File: src/rtl/axis_fifo_pkt.sv
// AXI4-Stream FIFO with fall-through head, registered fill status and an optional
// store-and-forward packet mode that drops packets too large to fit in the FIFO.
module axis_fifo_pkt #(
  parameter int data_bits         = 32,
  parameter int tkeep_width       = data_bits / 8,
  parameter int addr_bits         = 4,
  parameter int packet_mode       = 0,
  parameter int almost_full_level = 12
) (
  input  logic                   axis_clk,
  input  logic                   axis_reset,
  input  logic [data_bits-1:0]   s_axis_tdata,
  input  logic [tkeep_width-1:0] s_axis_tkeep,
  input  logic                   s_axis_tlast,
  input  logic                   s_axis_tvalid,
  output logic                   s_axis_tready,
  output logic [data_bits-1:0]   m_axis_tdata,
  output logic [tkeep_width-1:0] m_axis_tkeep,
  output logic                   m_axis_tlast,
  output logic                   m_axis_tvalid,
  input  logic                   m_axis_tready,
  output logic [addr_bits:0]     fill_level,
  output logic                   almost_full,
  output logic                   pkt_drop
);
  // Handshake: a beat moves on a port only in a cycle where valid and ready are both
  // high; s_axis_tready depends only on registered state, never on m_axis_tready.

  localparam int DEPTH = 2 ** addr_bits;
  localparam int EW    = data_bits + tkeep_width + 1;
  localparam logic [addr_bits:0] AF_LEVEL = (addr_bits + 1)'(almost_full_level);
  localparam logic [addr_bits:0] PTR_ONE  = (addr_bits + 1)'(1);
  localparam logic [addr_bits:0] FULL_XOR = {1'b1, {addr_bits{1'b0}}};
  localparam bit PKT = (packet_mode != 0);

  typedef enum logic {ST_PASS = 1'b0, ST_DROP = 1'b1} state_t;
  state_t state_q, state_d;

  logic [EW-1:0]      mem [DEPTH];
  logic [EW-1:0]      head;
  logic [addr_bits:0] wr_ptr_q, wr_ptr_d;
  logic [addr_bits:0] rd_ptr_q, rd_ptr_d;
  logic [addr_bits:0] pkt_start_q, pkt_start_d;
  logic [addr_bits:0] pkt_count_q, pkt_count_d;
  logic [addr_bits:0] fill_q, fill_d;
  logic               full_q, full_d;
  logic               af_q, af_d;
  logic               empty, head_valid, wr_en, rd_en, rewind, drop_pulse, tready_c;

  assign empty         = (wr_ptr_q == rd_ptr_q);
  assign head          = mem[rd_ptr_q[addr_bits-1:0]];
  assign head_valid    = !empty && (!PKT || (pkt_count_q != '0));
  assign rd_en         = head_valid && m_axis_tready;
  assign m_axis_tvalid = head_valid;
  assign {m_axis_tdata, m_axis_tkeep, m_axis_tlast} = head_valid ? head : '0;
  assign s_axis_tready = tready_c && !axis_reset;
  assign fill_level    = fill_q;
  assign almost_full   = af_q;
  assign pkt_drop      = drop_pulse;

  // A full FIFO with no complete packet means the packet being written cannot fit.
  always_comb begin
    state_d    = state_q;
    tready_c   = 1'b0;
    wr_en      = 1'b0;
    rewind     = 1'b0;
    drop_pulse = 1'b0;
    case (state_q)
      ST_PASS: begin
        tready_c = !full_q;
        wr_en    = s_axis_tvalid && !full_q && !axis_reset;
        if (PKT && full_q && (pkt_count_q == '0) && s_axis_tvalid) begin
          rewind = 1'b1;
          if (s_axis_tlast) drop_pulse = 1'b1;
          else              state_d    = ST_DROP;
        end
      end
      ST_DROP: begin
        tready_c = 1'b1;
        if (s_axis_tvalid && s_axis_tlast) begin
          drop_pulse = 1'b1;
          state_d    = ST_PASS;
        end
      end
      default: state_d = ST_PASS;
    endcase
  end

  always_comb begin
    wr_ptr_d    = wr_ptr_q;
    rd_ptr_d    = rd_ptr_q;
    pkt_start_d = pkt_start_q;
    pkt_count_d = pkt_count_q;
    if (rewind)     wr_ptr_d = pkt_start_q;
    else if (wr_en) wr_ptr_d = wr_ptr_q + PTR_ONE;
    if (rd_en)      rd_ptr_d = rd_ptr_q + PTR_ONE;
    // The next packet always begins right after the last committed tlast beat.
    if (wr_en && s_axis_tlast) pkt_start_d = wr_ptr_q + PTR_ONE;
    case ({wr_en && s_axis_tlast, rd_en && head[0]})
      2'b10:   pkt_count_d = pkt_count_q + PTR_ONE;
      2'b01:   pkt_count_d = pkt_count_q - PTR_ONE;
      default: pkt_count_d = pkt_count_q;
    endcase
    fill_d = wr_ptr_d - rd_ptr_d;
    full_d = ((wr_ptr_d ^ rd_ptr_d) == FULL_XOR);
    af_d   = (fill_d >= AF_LEVEL);
  end

  always_ff @(posedge axis_clk or posedge axis_reset) begin
    if (axis_reset) begin
      state_q     <= ST_PASS;
      wr_ptr_q    <= '0;
      rd_ptr_q    <= '0;
      pkt_start_q <= '0;
      pkt_count_q <= '0;
      fill_q      <= '0;
      full_q      <= 1'b0;
      af_q        <= 1'b0;
    end else begin
      state_q     <= state_d;
      wr_ptr_q    <= wr_ptr_d;
      rd_ptr_q    <= rd_ptr_d;
      pkt_start_q <= pkt_start_d;
      pkt_count_q <= pkt_count_d;
      fill_q      <= fill_d;
      full_q      <= full_d;
      af_q        <= af_d;
    end
  end

  always_ff @(posedge axis_clk) begin
    if (wr_en) mem[wr_ptr_q[addr_bits-1:0]] <= {s_axis_tdata, s_axis_tkeep, s_axis_tlast};
  end

endmodule

File: config.mk
export PLATFORM = asap7
export DESIGN_NAME = axis_fifo_pkt
export DESIGN_NICKNAME = d
export VERILOG_FILES = /design/src/rtl/axis_fifo_pkt.sv
export SDC_FILE = /design/constraint.sdc
export NUM_CORES = 1
export LEC_CHECK = 0
export CORE_ASPECT_RATIO = 0.6
export CORE_MARGIN = 1.2
export CORE_UTILIZATION = 52
export CORNER = TC
export CTS_CLUSTER_SIZE = 28
export DETAILED_ROUTE_END_ITERATION = 12
export DONT_BUFFER_PORTS = 1
export PLACE_DENSITY_LB_ADDON = 0.05
export SYNTH_ARGS = -nofsm -noshare
export SYNTH_HDL_FRONTEND = slang
export SYNTH_SLANG_ARGS = --single-unit
File: constraint.sdc
# times in ps, capacitances in fF
create_clock -name axis_clk -period 450 [get_ports axis_clk]
set_input_delay 22.5 -clock axis_clk [delete_from_list [all_inputs] [get_ports axis_clk]]
set_output_delay 22.5 -clock axis_clk [all_outputs]
set_load 5 [all_outputs]
# Word level (Yosys, flattened, before mapping)
# Memories as Yosys holds them, arrays and structs flattened.
# Cells that the tools add are included.
[op_classes] addsub=3 n_lt_le_gt_ge=1 eq_ne=2 mux=11 bitwise=2 n_reduce_logical=8
[op_table] operator="37-bit two-way mux" n=1
[op_table] operator="5-bit by 1-bit adder with 5-bit output, second input constant" n=2
[op_table] operator="5-bit two-way mux" n=2
[op_table] operator="1-bit two-way mux" n=7
[op_table] operator="5-bit equality test" n=1
[op_table] operator="5-bit equality test, second input constant" n=1
[op_table] operator="5-bit by 4-bit >= comparator with 1-bit output, second input constant" n=1
[op_table] operator="1-bit logical AND" n=5
[op_table] operator="5-bit subtractor" n=1
[op_table] operator="5-bit bitwise XOR" n=1
[op_table] operator="1-bit logical NOT" n=3
[op_table] operator="1-bit one-hot mux with 2 select lines" n=1
[op_table] operator="1-bit inverter" n=1
[totals] ff_bits=18 ram_bits=592 input_bits=41 out_inout_bits=46 wordCells=34 mem_count=1
[memory_table] name="mem" depth=16 width=37 rd=1 rd_clocked_by_memory_dff=0 write_ports=1 line_no="39" text="logic [EW-1:0] mem [DEPTH];"

# Longest topological paths before layout
# Gate-level depths: netlist (run 1).
[logic_depth] word_depth=7 mapped_depth=12 ltp_nobuf=10

# Least setup slack after synthesis (run 1)
# OpenSTA, ideal clock, no wires.
[synth_timing] kind="register to register" startpoint="register rd_ptr_q[2]" endpoint="register af_q, in the netlist almost_full" setup_time_ps=8.4 t_arrival_ps=375.1 required_ps=441.6 path_slack_ps=66.5 stages_incl_launch_ff=13 n_path_buf=2 synth_period_minus_slack_ps=383.5 path_cell_list="DFFASRHQNx1 BUFx6f XOR2x1 AO221x1 OA211x2 OR5x1 BUFx3 FAx1 INVx1 MAJx2 MAJx2 XNOR2x1 AO21x2"
[synth_between] elab_chain_cells=6
[synth_lines] item="start, declared" line_no="42" text="logic [addr_bits:0] rd_ptr_q, rd_ptr_d;"
[synth_lines] item="start signal, assigned" line_no="122" text="rd_ptr_q <= rd_ptr_d;"
[synth_lines] item="parallel branches: the longest is 3 deep, another holds 5-bit by 1-bit adder with 5-bit output"
[synth_lines] item="5-bit two-way mux (*)" line_no="96" text="if (rd_en) rd_ptr_d = rd_ptr_q + PTR_ONE;"
[synth_lines] item="5-bit subtractor (*)" line_no="104" text="fill_d = wr_ptr_d - rd_ptr_d;"
[synth_lines] item="named net fill_d[4]" line_no="45" text="logic [addr_bits:0] fill_q, fill_d;"
[synth_lines] item="5-bit by 4-bit >= comparator with 1-bit output (*)" line_no="106" text="af_d = (fill_d >= AF_LEVEL);"
[synth_lines] item="named net af_d" line_no="47" text="logic af_q, af_d;"
[synth_lines] item="end signal, assigned" line_no="118" text="af_q <= 1'b0;"
[synth_lines] item="end signal, assigned" line_no="127" text="af_q <= af_d;"
[synth_lines] item="end, declared" line_no="47"
# Mark *: on every way through the listed nets, which the timed path passes.

# Worst setup path in the final report (run 1)
[layout_timing] startpoint="register rd_ptr_q[0]" endpoint="output m_axis_tdata[17]"
[layout_between] elab_chain_cells=2
[layout_lines] item="memory 16 x 37 bit or 5-bit equality test (tied branches)"
[layout_lines] item="37-bit two-way mux (*)" line_no="55" text="assign {m_axis_tdata, m_axis_tkeep, m_axis_tlast} = head_valid ? head : '0;"
[layout_lines] item="end, declared" line_no="17" text="output logic [data_bits-1:0] m_axis_tdata,"
# Mark *: on every way between the ends. The rest lies on a longest branch, timed or not.

==> metrics.txt, run 1 <==
Placed Instance Area=406 um^2; Pwr Total=10.1 mW; Syn Std Cell Area=411 um^2; leakage=401 nW; Die Y=24.2 um; Period minus WS final=466 ps; #FFs+latches synth=610; unique cell type count in the Yosys netlist=37; Cells after Synth=3236; Crit path top cell by count=AO21x1; delay of the slowest cell on the worst path=65 ps; HPWL after detailed placement=5120 um; worst path bufs/invs=5; synth-to-layout area growth=11.0%; CP required=428 ps; Cell Pwr Density=22200 mW/mm^2; Critical Path Start Type=register; RSZ-0062 raised after global routing=yes; Final Hold Viols=0; Crit Path Category=register to primary output; first-pass GRT wire length=15000 um; top cells by count, synth=AO21x1 (927), DFFHQNx1 (592), NOR2x1 (410), AND2x2 (372), BUFx2 (294); Setup crit end kind=primary output; Synth top area share=0.420; vias=29.8k; number of global-route vias before repair=25.9k; ANT cells=0; Final WS setup=-16.0 ps; later-pin clock latency in the skew report=108 ps; Setup-failing EPs final=34; WHS=5.54 ps; CTS tree=built; FP Rows=80; CTS max path bufs=3; slowest CP cell=DFFASRHQNx1; cts bufs inserted=30; Cells after DPL=3233; Final #Nets=3436; all-layer global routing usage=0.126; Vias per Instance=8.24; Relative slew margins=0.279; placer's final routability congestion estimate=0.557; clock transition at the registers of the reported paths=21 ps; per-cell routed wire length=2.93 um; Setup WS pre-CTS=58.6 ps; final slew viol count=0; Post-synth top flop=DFFHQNx1; syn avg cell area=0.127 um^2; count leader, synth=AO21x1; Worst IR Drop VDD=7940 uV; Die W=38.7 um; IO Port Bufs=0; max-cap viol count=0; Worst Skew=13.4 ps; iteration-0 DRC count of the detailed router=558; reg-to-reg setup timing slack=22 ps; final core occ=0.583; Fmax=2.15 GHz; Clock Sinks=610; final wirelength=10600 um; initial core utilization=0.525; I/O pin total=87; top cell type by total area after synthesis=DFFHQNx1; DIE AREA=936 um^2; Finished Layout Cells=3618; Synthesis Warnings=1; # DRC=0; crit path DAT=444 ps; Area contributors post-synth=DFFHQNx1 (42%), AO21x1 (20%), NOR2x1 (8.7%), AND2x2 (7.9%), BUFx2 (5.2%); sequential cell area fraction in the yosys report=0.436; Tightest Pin Transition=231 ps; worst path cell trace=BUFx6f -> BUFx12f -> INVx8 -> BUFx16f -> AO21x1 -> AO21x1 -> AO21x1 -> OA211x2 -> INVx1 -> OA211x2; Post-DRT Antenna Nets=0; Layout Cell Area excl Fill=456 um^2; Hold Crit Class=input pin to register; largest net degree at the start of global routing=149; CTS root buffer=BUFx8; H-tree depth=1; status=finished, violations left; fraction of layout cells with a size suffix above 1=0.332; violated checks=negative setup slack; setup_tns=-301 ps; crit-path max FO=17; asr flop ratio synth=0.0295; Core Region=783 um^2; Tcrit/Tclk final=1.04; GRT overflow=0; first drt pass iteration count=4; Worst path top cell family by delay=compound AO/OA/AOI/OAI gates
-- logic make-up (layout without fill, tap and decap cells) --
group / count (synthesis) / in the layout / share of synthesized area
AND/OR/NAND/NOR: 1002 / 1002 / 0.214
other: 1 / 18 / 0.000106
buffers and inverters: 361 / 525 / 0.0603
AO/OA/AOI/OAI: 1232 / 1232 / 0.278
adder cells (fa/ha/maj): 5 / 5 / 0.00177
XOR/XNOR: 25 / 25 / 0.00986
flip-flops: 610 / 610 / 0.436
-- power by group --
group	switching, mW	internal [mW]
registers	0.562	3.11
clock network	0.565	0.662
logic	2.32	2.90
total	3.44	6.67
-- state kept, by name, indices dropped and copies added (netlist names) --
name,count
mem,592
fill_level,5
rd_ptr_q,5
wr_ptr_q,5
almost_full,1
full_q,1
state_q,1
-- worst min-delay path: cells and delay by family --
family	cells	cell delay (ps)
buf+inv	3	70
compound gates	1	30
-- timing repair --
action,4_1_cts,5_1_grt
endpoints found under the hold margin,623,0
hold buffers,234,0
setup endpoints to repair,37,37
pin swaps,32,53
setup buffers,33,23
gates resized for setup,93,74
cloned,26,17
-- routing by layer --
metal	vias up	track usage	wire length [um]
M3	2036	0.234	4630
M6	0	0	3
M4	165	0.0276	1340
M1	11000	-	-
M2	16600	0.345	4470
M7	-	0	0
M5	4	0.0126	167
-- worst paths after layout --
check                      cells past startpoint          endpoint             from
max                                           10  m_axis_tdata[17]      rd_ptr_q[0]
min                                            4        mem[14][3]  s_axis_tkeep[2]
max reg2reg                                   12       almost_full      rd_ptr_q[2]
min reg2reg                                    2        mem[8][29]       mem[8][29]
max in group asynchronous                      7       rd_ptr_q[1]       axis_reset
min in group asynchronous                      7           state_q       axis_reset
-- layout make-up --
class                           instances  area, um^2
Clock buffer                           50        14.0
Clock inverter                          5       0.379
Fill cell                            3952         326
Inverter                               62        3.00
Multi-Input combinational cell       2264         209
Sequential cell                       610         179
Tap cell                              201        5.86
Tie cell                               18       0.787
Timing Repair Buffer                  406        43.5
Timing Repair inverter                  2       0.292
-- layout by cell type, fill, tap and decap left out, drive strengths merged --
cell type,count
AND2,372
AND3,9
AND4,5
AND5,3
AO21,928
AO221,1
AO32,1
AOI21,2
AOI211,1
AOI22,1
BUF,456
DFFASRHQN,18
DFFHQN,592
FA,1
INV,69
MAJ,4
NAND2,192
NOR2,410
OA21,186
OA211,74
OA221,1
OAI21,37
OR2,1
OR3,2
OR4,3
OR5,5
TIEHI,18
XNOR2,18
XOR2,7
No activity file was read; power rests on OpenSTA's default activity.
==> run 2: changes to the inputs <==
--- a/config.mk
+++ b/config.mk
@@ -5,6 +5,7 @@
 export SDC_FILE = /design/constraint.sdc
 export NUM_CORES = 1
 export LEC_CHECK = 0
+export ABC_AREA = 1
 export CORE_ASPECT_RATIO = 0.6
 export CORE_MARGIN = 1.2
 export CORE_UTILIZATION = 52
==> run 2 against run 1 <==
Against the previous run:
- the run now ends clean
- core utilization is 0.087 points higher
- die area shrank 2.9%
- synthesized cell count is 4.4% lower
- combinational power shrank 9.2%
- wire length shrank 5.6%
- worst hold slack better by 2.3 ps
==> metrics.txt, run 2 <==
Die Y=23.8 um; Tightest Pin Transition=199 ps; fraction of layout cells with a size suffix above 1=0.201; Finished Layout Cells=3464; M4 wire length=1120 um; clock transition at the registers of the reported paths=21 ps; crit path DAT=424 ps; GRT overflow=0; Core Region=751 um^2; Crit Path Category=register to primary output; IO Port Bufs=0; all-layer global routing usage=0.122; CP required=428 ps; setup_tns=0 ps; Final Hold Viols=0; CTS max path bufs=3; Worst Skew=12.9 ps; simple-gate portion of the synthesized area=0.152; RSZ-0062 raised after global routing=yes; leakage=366 nW; Syn Std Cell Area=398 um^2; Clock Sinks=610; vias=28.9k; XOR/XNOR Fraction of Synth Area=0.00901; unique cell type count in the Yosys netlist=34; synth-to-layout area growth=10.1%; per-cell routed wire length=2.89 um; Post-synth top flop=DFFHQNx1; largest net degree at the start of global routing=75; Cells after DPL=3096; count leader, synth=AO21x1; iteration-0 DRC count of the detailed router=524; sequential cell area fraction in the yosys report=0.451; placer's final routability congestion estimate=0.553; Fmax=2.24 GHz; M3 WL=4550 um; #FFs+latches synth=610; I/O pin total=87; compound-gate portion of the synthesized area=0.328; Setup-failing EPs final=0; final slew viol count=0; Setup WS pre-CTS=53.9 ps; first drt pass iteration count=4; status=finished clean; Layout Cell Area excl Fill=438 um^2; commonest cells after routing, fill and taps aside=AO21x1 (1219), DFFHQNx1 (592), NOR2x1 (452); FP Rows=78; number of global-route vias before repair=25.1k; start point of the worst hold path=s_axis_tdata[23]; Critical Path Start Type=register; DIE AREA=909 um^2; max reg flops=592; final wirelength=10000 um; adder and majority gate portion of the synthesized area=0.000513; HPWL after detailed placement=5100 um; top cell type by total area after synthesis=DFFHQNx1; syn avg cell area=0.129 um^2; Placed Instance Area=394 um^2; Synthesis Warnings=1; Cell Pwr Density=22000 mW/mm^2; WHS=7.82 ps; initial core utilization=0.531; Hold Crit Class=input pin to register; Synth top area share=0.433; Relative slew margins=0.378; crit-path max FO=8; top cells by count, synth=AO21x1 (1219), DFFHQNx1 (592), NOR2x1 (453), BUFx2 (290), NAND2x1 (185); largest family of logic cells by synthesized area=compound AO/OA/AOI/OAI gates; Tcrit/Tclk final=0.992; Cells after Synth=3094; Post-DRT Antenna Nets=0; commonest non-fill, non-tap cell in the layout=AO21x1; Area contributors post-synth=DFFHQNx1 (43%), AO21x1 (27%), NOR2x1 (10%), BUFx2 (5.3%), NAND2x1 (4.1%); # DRC=0; Vias per Instance=8.35; Period minus WS final=446 ps; later-pin clock latency in the skew report=106 ps; Final #Nets=3286; ANT cells=0; max-cap viol count=0; asr flop ratio synth=0.0295; Setup crit end kind=primary output; CTS root buffer=BUFx8; CP Launch Point=rd_ptr_q[0]; first-pass GRT wire length=14200 um; cts bufs inserted=30; Worst IR Drop VDD=6630 uV; H-tree depth=1; M2 WL=4150 um; Final WS setup=3.77 ps; Die W=38.1 um; CTS tree=built; Reg-to-Reg Start=rd_ptr_q[0]
-- run 2: changes by cell type in the layout (fill, tap and decap cells not counted), sizes merged, moves of 8 or more --
cell | before | now
AND3 | 9 | 17
AO21 | 928 | 1220
XNOR2 | 18 | 9
NOR2 | 410 | 455
OA21 | 186 | 156
OAI21 | 37 | 14
AOI21 | 2 | 46
AND2 | 372 | 7
BUF | 456 | 436
INV | 69 | 54
OA211 | 74 | 1
-- run 2: final timing paths --
path	slack (ps)	cells past startpoint	to
hold reg to reg	64	2	mem[7][12]
min in group asynchronous	15	7	fill_level[4]
hold / removal	8	5	mem[13][28]
setup / recovery	4	10	m_axis_tdata[29]
max in group asynchronous	398	7	wr_ptr_q[0]
setup reg to reg	18	12	almost_full
-- run 2: layer usage --
metal  vias up  track usage  part of all wire
M7           -            0                 0
M4         152       0.0253              0.11
M2       16100        0.316              0.41
M6           0            0                 0
M3        1925        0.240              0.45
M5           0       0.0155             0.020
M1       10700            -                 -
-- run 2: cells by family (layout without fill, tap and decap cells) --
logic type	after synthesis	after routing
flip-flops	610	610
AND/OR/NAND/NOR	680	680
other	1	18
buffers and inverters	335	492
XOR/XNOR	22	22
AO/OA/AOI/OAI	1445	1445
adder cells (fa/ha/maj)	1	1
-- run 2: final cells by class --
type / count / area [um^2]
clock buffer: 45 / 13.0
clock inverter: 11 / 1.22
fill: 3757 / 312
inverter: 40 / 2.46
multi-input combinational: 2148 / 195
sequential: 610 / 179
tap: 196 / 5.72
tie: 18 / 0.787
timing repair buffer: 391 / 39.8
timing repair inverter: 5 / 0.714
-- run 2: repair_timing --
action	4_1_cts	5_1_grt
setup buffers	12	25
pin swaps	6	55
endpoints found under the hold margin	627	0
resized for setup	57	64
endpoints found under the setup margin	37	36
cloned	6	28
hold buffers	242	0
-- run 2: through the flow --
stage	utilization	power [mW]
2_1_floorplan	-	7.52
3_3_place_gp	0.524	7.89
3_5_place_dp	0.524	7.93
4_1_cts	0.572	9.35
5_1_grt	0.584	9.92
6_report	0.584	9.63
-- run 2: critical path, cell delays in order (launching register included) --
cell and delay, ps:
DFFASRHQNx1 72, BUFx6f 27, BUFx12f 20, BUFx12f 20, INVx13 13, BUFx16f 25, AO21x1 21, AO21x1 21
AO21x1 22, AO21x1 24, AOI21x1 36
-- run 2: where the power goes --
| part | switching, mW | internal, mW |
|---|---|---|
| combinational | 2.22 | 2.52 |
| sequential | 0.571 | 3.12 |
| clock | 0.576 | 0.625 |
==> run 3: changes to the inputs <==
--- a/config.mk
+++ b/config.mk
@@ -6,9 +6,11 @@
 export NUM_CORES = 1
 export LEC_CHECK = 0
 export ABC_AREA = 1
+export CELL_PAD_IN_SITES_DETAIL_PLACEMENT = 1
+export CELL_PAD_IN_SITES_GLOBAL_PLACEMENT = 2
 export CORE_ASPECT_RATIO = 0.6
 export CORE_MARGIN = 1.2
-export CORE_UTILIZATION = 52
+export CORE_UTILIZATION = 43
 export CORNER = TC
 export CTS_CLUSTER_SIZE = 28
 export DETAILED_ROUTE_END_ITERATION = 12
==> run 3 against run 2 <==
Against the previous run:
- critical path type unchanged
- critical path depth fell by 1
- highest routed layer unchanged
- largest cell class unchanged
- power rose by 3.3%
- final cell count rose by 1.2%
- via count rose by 1.6%
==> metrics.txt, run 3 (same netlist as run 2, synthesis figures left out) <==
status=finished clean; Tcrit/Tclk final=0.999; DIE AREA=0.00108 mm^2; placer's final routability congestion estimate=0.532; Tightest Pin Transition=251 ps; reg-to-reg setup timing slack=18 ps; Core Region=910 um^2; initial core utilization=0.438; clock transition at the registers of the reported paths=23 ps; crit path DAT=427 ps; Final #Nets=3309; CP required=428 ps; later-pin clock latency in the skew report=109 ps; Die W=41.7 um; CTS max path bufs=3; number of global-route vias before repair=26.4k; leakage=377 nW; Vias per Instance=8.38; Reg-to-Reg Start=rd_ptr_q[1]; largest net degree at the start of global routing=75; synth-to-layout area growth=12.0%; final core occ=0.490; max-cap viol count=0; start point of the worst hold path=s_axis_tdata[14]; Clock Sinks=610; ANT cells=0; Relative slew margins=0.215; Hold Crit Class=input pin to register; Sw Ratio=0.353; Setup crit end kind=primary output; RSZ-0062 raised after global routing=yes; Critical Path Start Type=register; Worst Skew=12.1 ps; I/O pin total=87; Worst IR Drop VDD=4880 uV; Crit Path Category=register to primary output; Seq pwr share=0.370; final slew viol count=0; Period minus WS final=450 ps; Net Sw Power=3.51 mW; cts bufs inserted=31; Fmax=2.22 GHz; Post-DRT Antenna Nets=0; Pwr Total=9.95 mW; first-pass GRT wire length=15900 um; hold depth=5; Die Y=26.0 um; CTS tree=built; commonest non-fill, non-tap cell in the layout=AO21x1; Reg2Reg Capture Point=almost_full; Cell Pwr Density=22300 mW/mm^2; final wirelength=11400 um; GRT overflow=0; commonest cells after routing, fill and taps aside=AO21x1 (1218), DFFHQNx1 (592), NOR2x1 (452); Final Hold Viols=0; vias=29.4k; Pint=6.44 mW; all-layer global routing usage=0.117; Comb pwr share=0.504; max reg flops=592; HPWL after detailed placement=5650 um; per-cell routed wire length=3.24 um; Setup-failing EPs final=0; first drt pass iteration count=6; WHS Endpoint=mem[1][19]; Fillers=5717; CTS root buffer=BUFx8; H-tree depth=1; iteration-0 DRC count of the detailed router=599; clock network power share=0.126; FP Rows=86; crit-path max FO=6; fraction of layout cells with a size suffix above 1=0.208; WHS=9.40 ps; IO Port Bufs=0; # DRC=0; FF-to-FF path depth=12
run 3: routing by layer:
layer / vias up / wire length, um / track usage
M1: 10800 / - / -
M2: 17000 / 5150 / 0.307
M3: 1480 / 5160 / 0.231
M4: 155 / 878 / 0.0189
M5: 0 / 173 / 0.0120
M6: 0 / 0 / 0
M7: - / 0 / 0
run 3: area by class of cell:
| cell class | instances | area (um^2) | area share |
|---|---|---|---|
| Clock buffer | 48 | 13.7 | 0.0308 |
| Clock inverter | 9 | 0.846 | 0.00190 |
| Inverter | 40 | 2.73 | 0.00611 |
| Multi-Input combinational cell | 2148 | 195 | 0.438 |
| Sequential cell | 610 | 179 | 0.402 |
| Tap cell | 216 | 6.30 | 0.0141 |
| Tie cell | 18 | 0.787 | 0.00176 |
| Timing Repair Buffer | 412 | 45.7 | 0.102 |
| Timing Repair inverter | 6 | 1.18 | 0.00265 |
run 3: worst max-delay path: stages (launching register included):
cell and delay [ps]:
DFFASRHQNx1 67, BUFx12 34, BUFx12f 23, BUFx12f 19, BUFx16f 27, AO21x1 23
AO21x1 25, AO21x1 23, AO21x1 26, AOI21x1 33
run 3: per-stage QoR:
stage / cell area, um^2 / instances / worst slack [ps] / setup TNS [ps]
5_1_grt: 446 / 3507 / -15.3 / -240
3_3_place_gp: 393 / 3109 / 47.5 / 0
2_1_floorplan: 399 / 3111 / 77.0 / 0
4_1_cts: 436 / 3457 / -3.10 / -11.6
6_report: 446 / 3507 / 0.384 / 0
3_5_place_dp: 393 / 3109 / 48.0 / 0
run 3: power groups by stage:
stage	clock (mW)	combinational, mW	sequential (mW)
after floorplan	0	3.83	3.69
after global placement	0	4.21	3.75
after detailed placement	0	4.24	3.76
after CTS	1.25	4.75	3.69
after global routing	1.30	5.24	3.73
final	1.25	5.01	3.69
run 3: worst max path at each step:
stage,startpoint,end,cells after the start
6_report,rd_ptr_q[1],m_axis_tdata[4],9
5_1_grt,rd_ptr_q[1],m_axis_tdata[13],9
4_1_cts,rd_ptr_q[0],m_axis_tdata[13],9
3_5_place_dp,rd_ptr_q[0],m_axis_tdata[25],8
3_3_place_gp,rd_ptr_q[0],m_axis_tdata[25],8
2_1_floorplan,rd_ptr_q[4],almost_full,11
run 3: timing repair:
| item | CTS | global route |
|---|---|---|
| gates resized for setup | 97 | 74 |
| hold buffers | 247 | 0 |
| cloned | 21 | 26 |
| endpoints found under the hold margin | 627 | 0 |
| pin swaps | 23 | 66 |
| setup buffers | 23 | 25 |
| endpoints found under the setup margin | 37 | 37 |
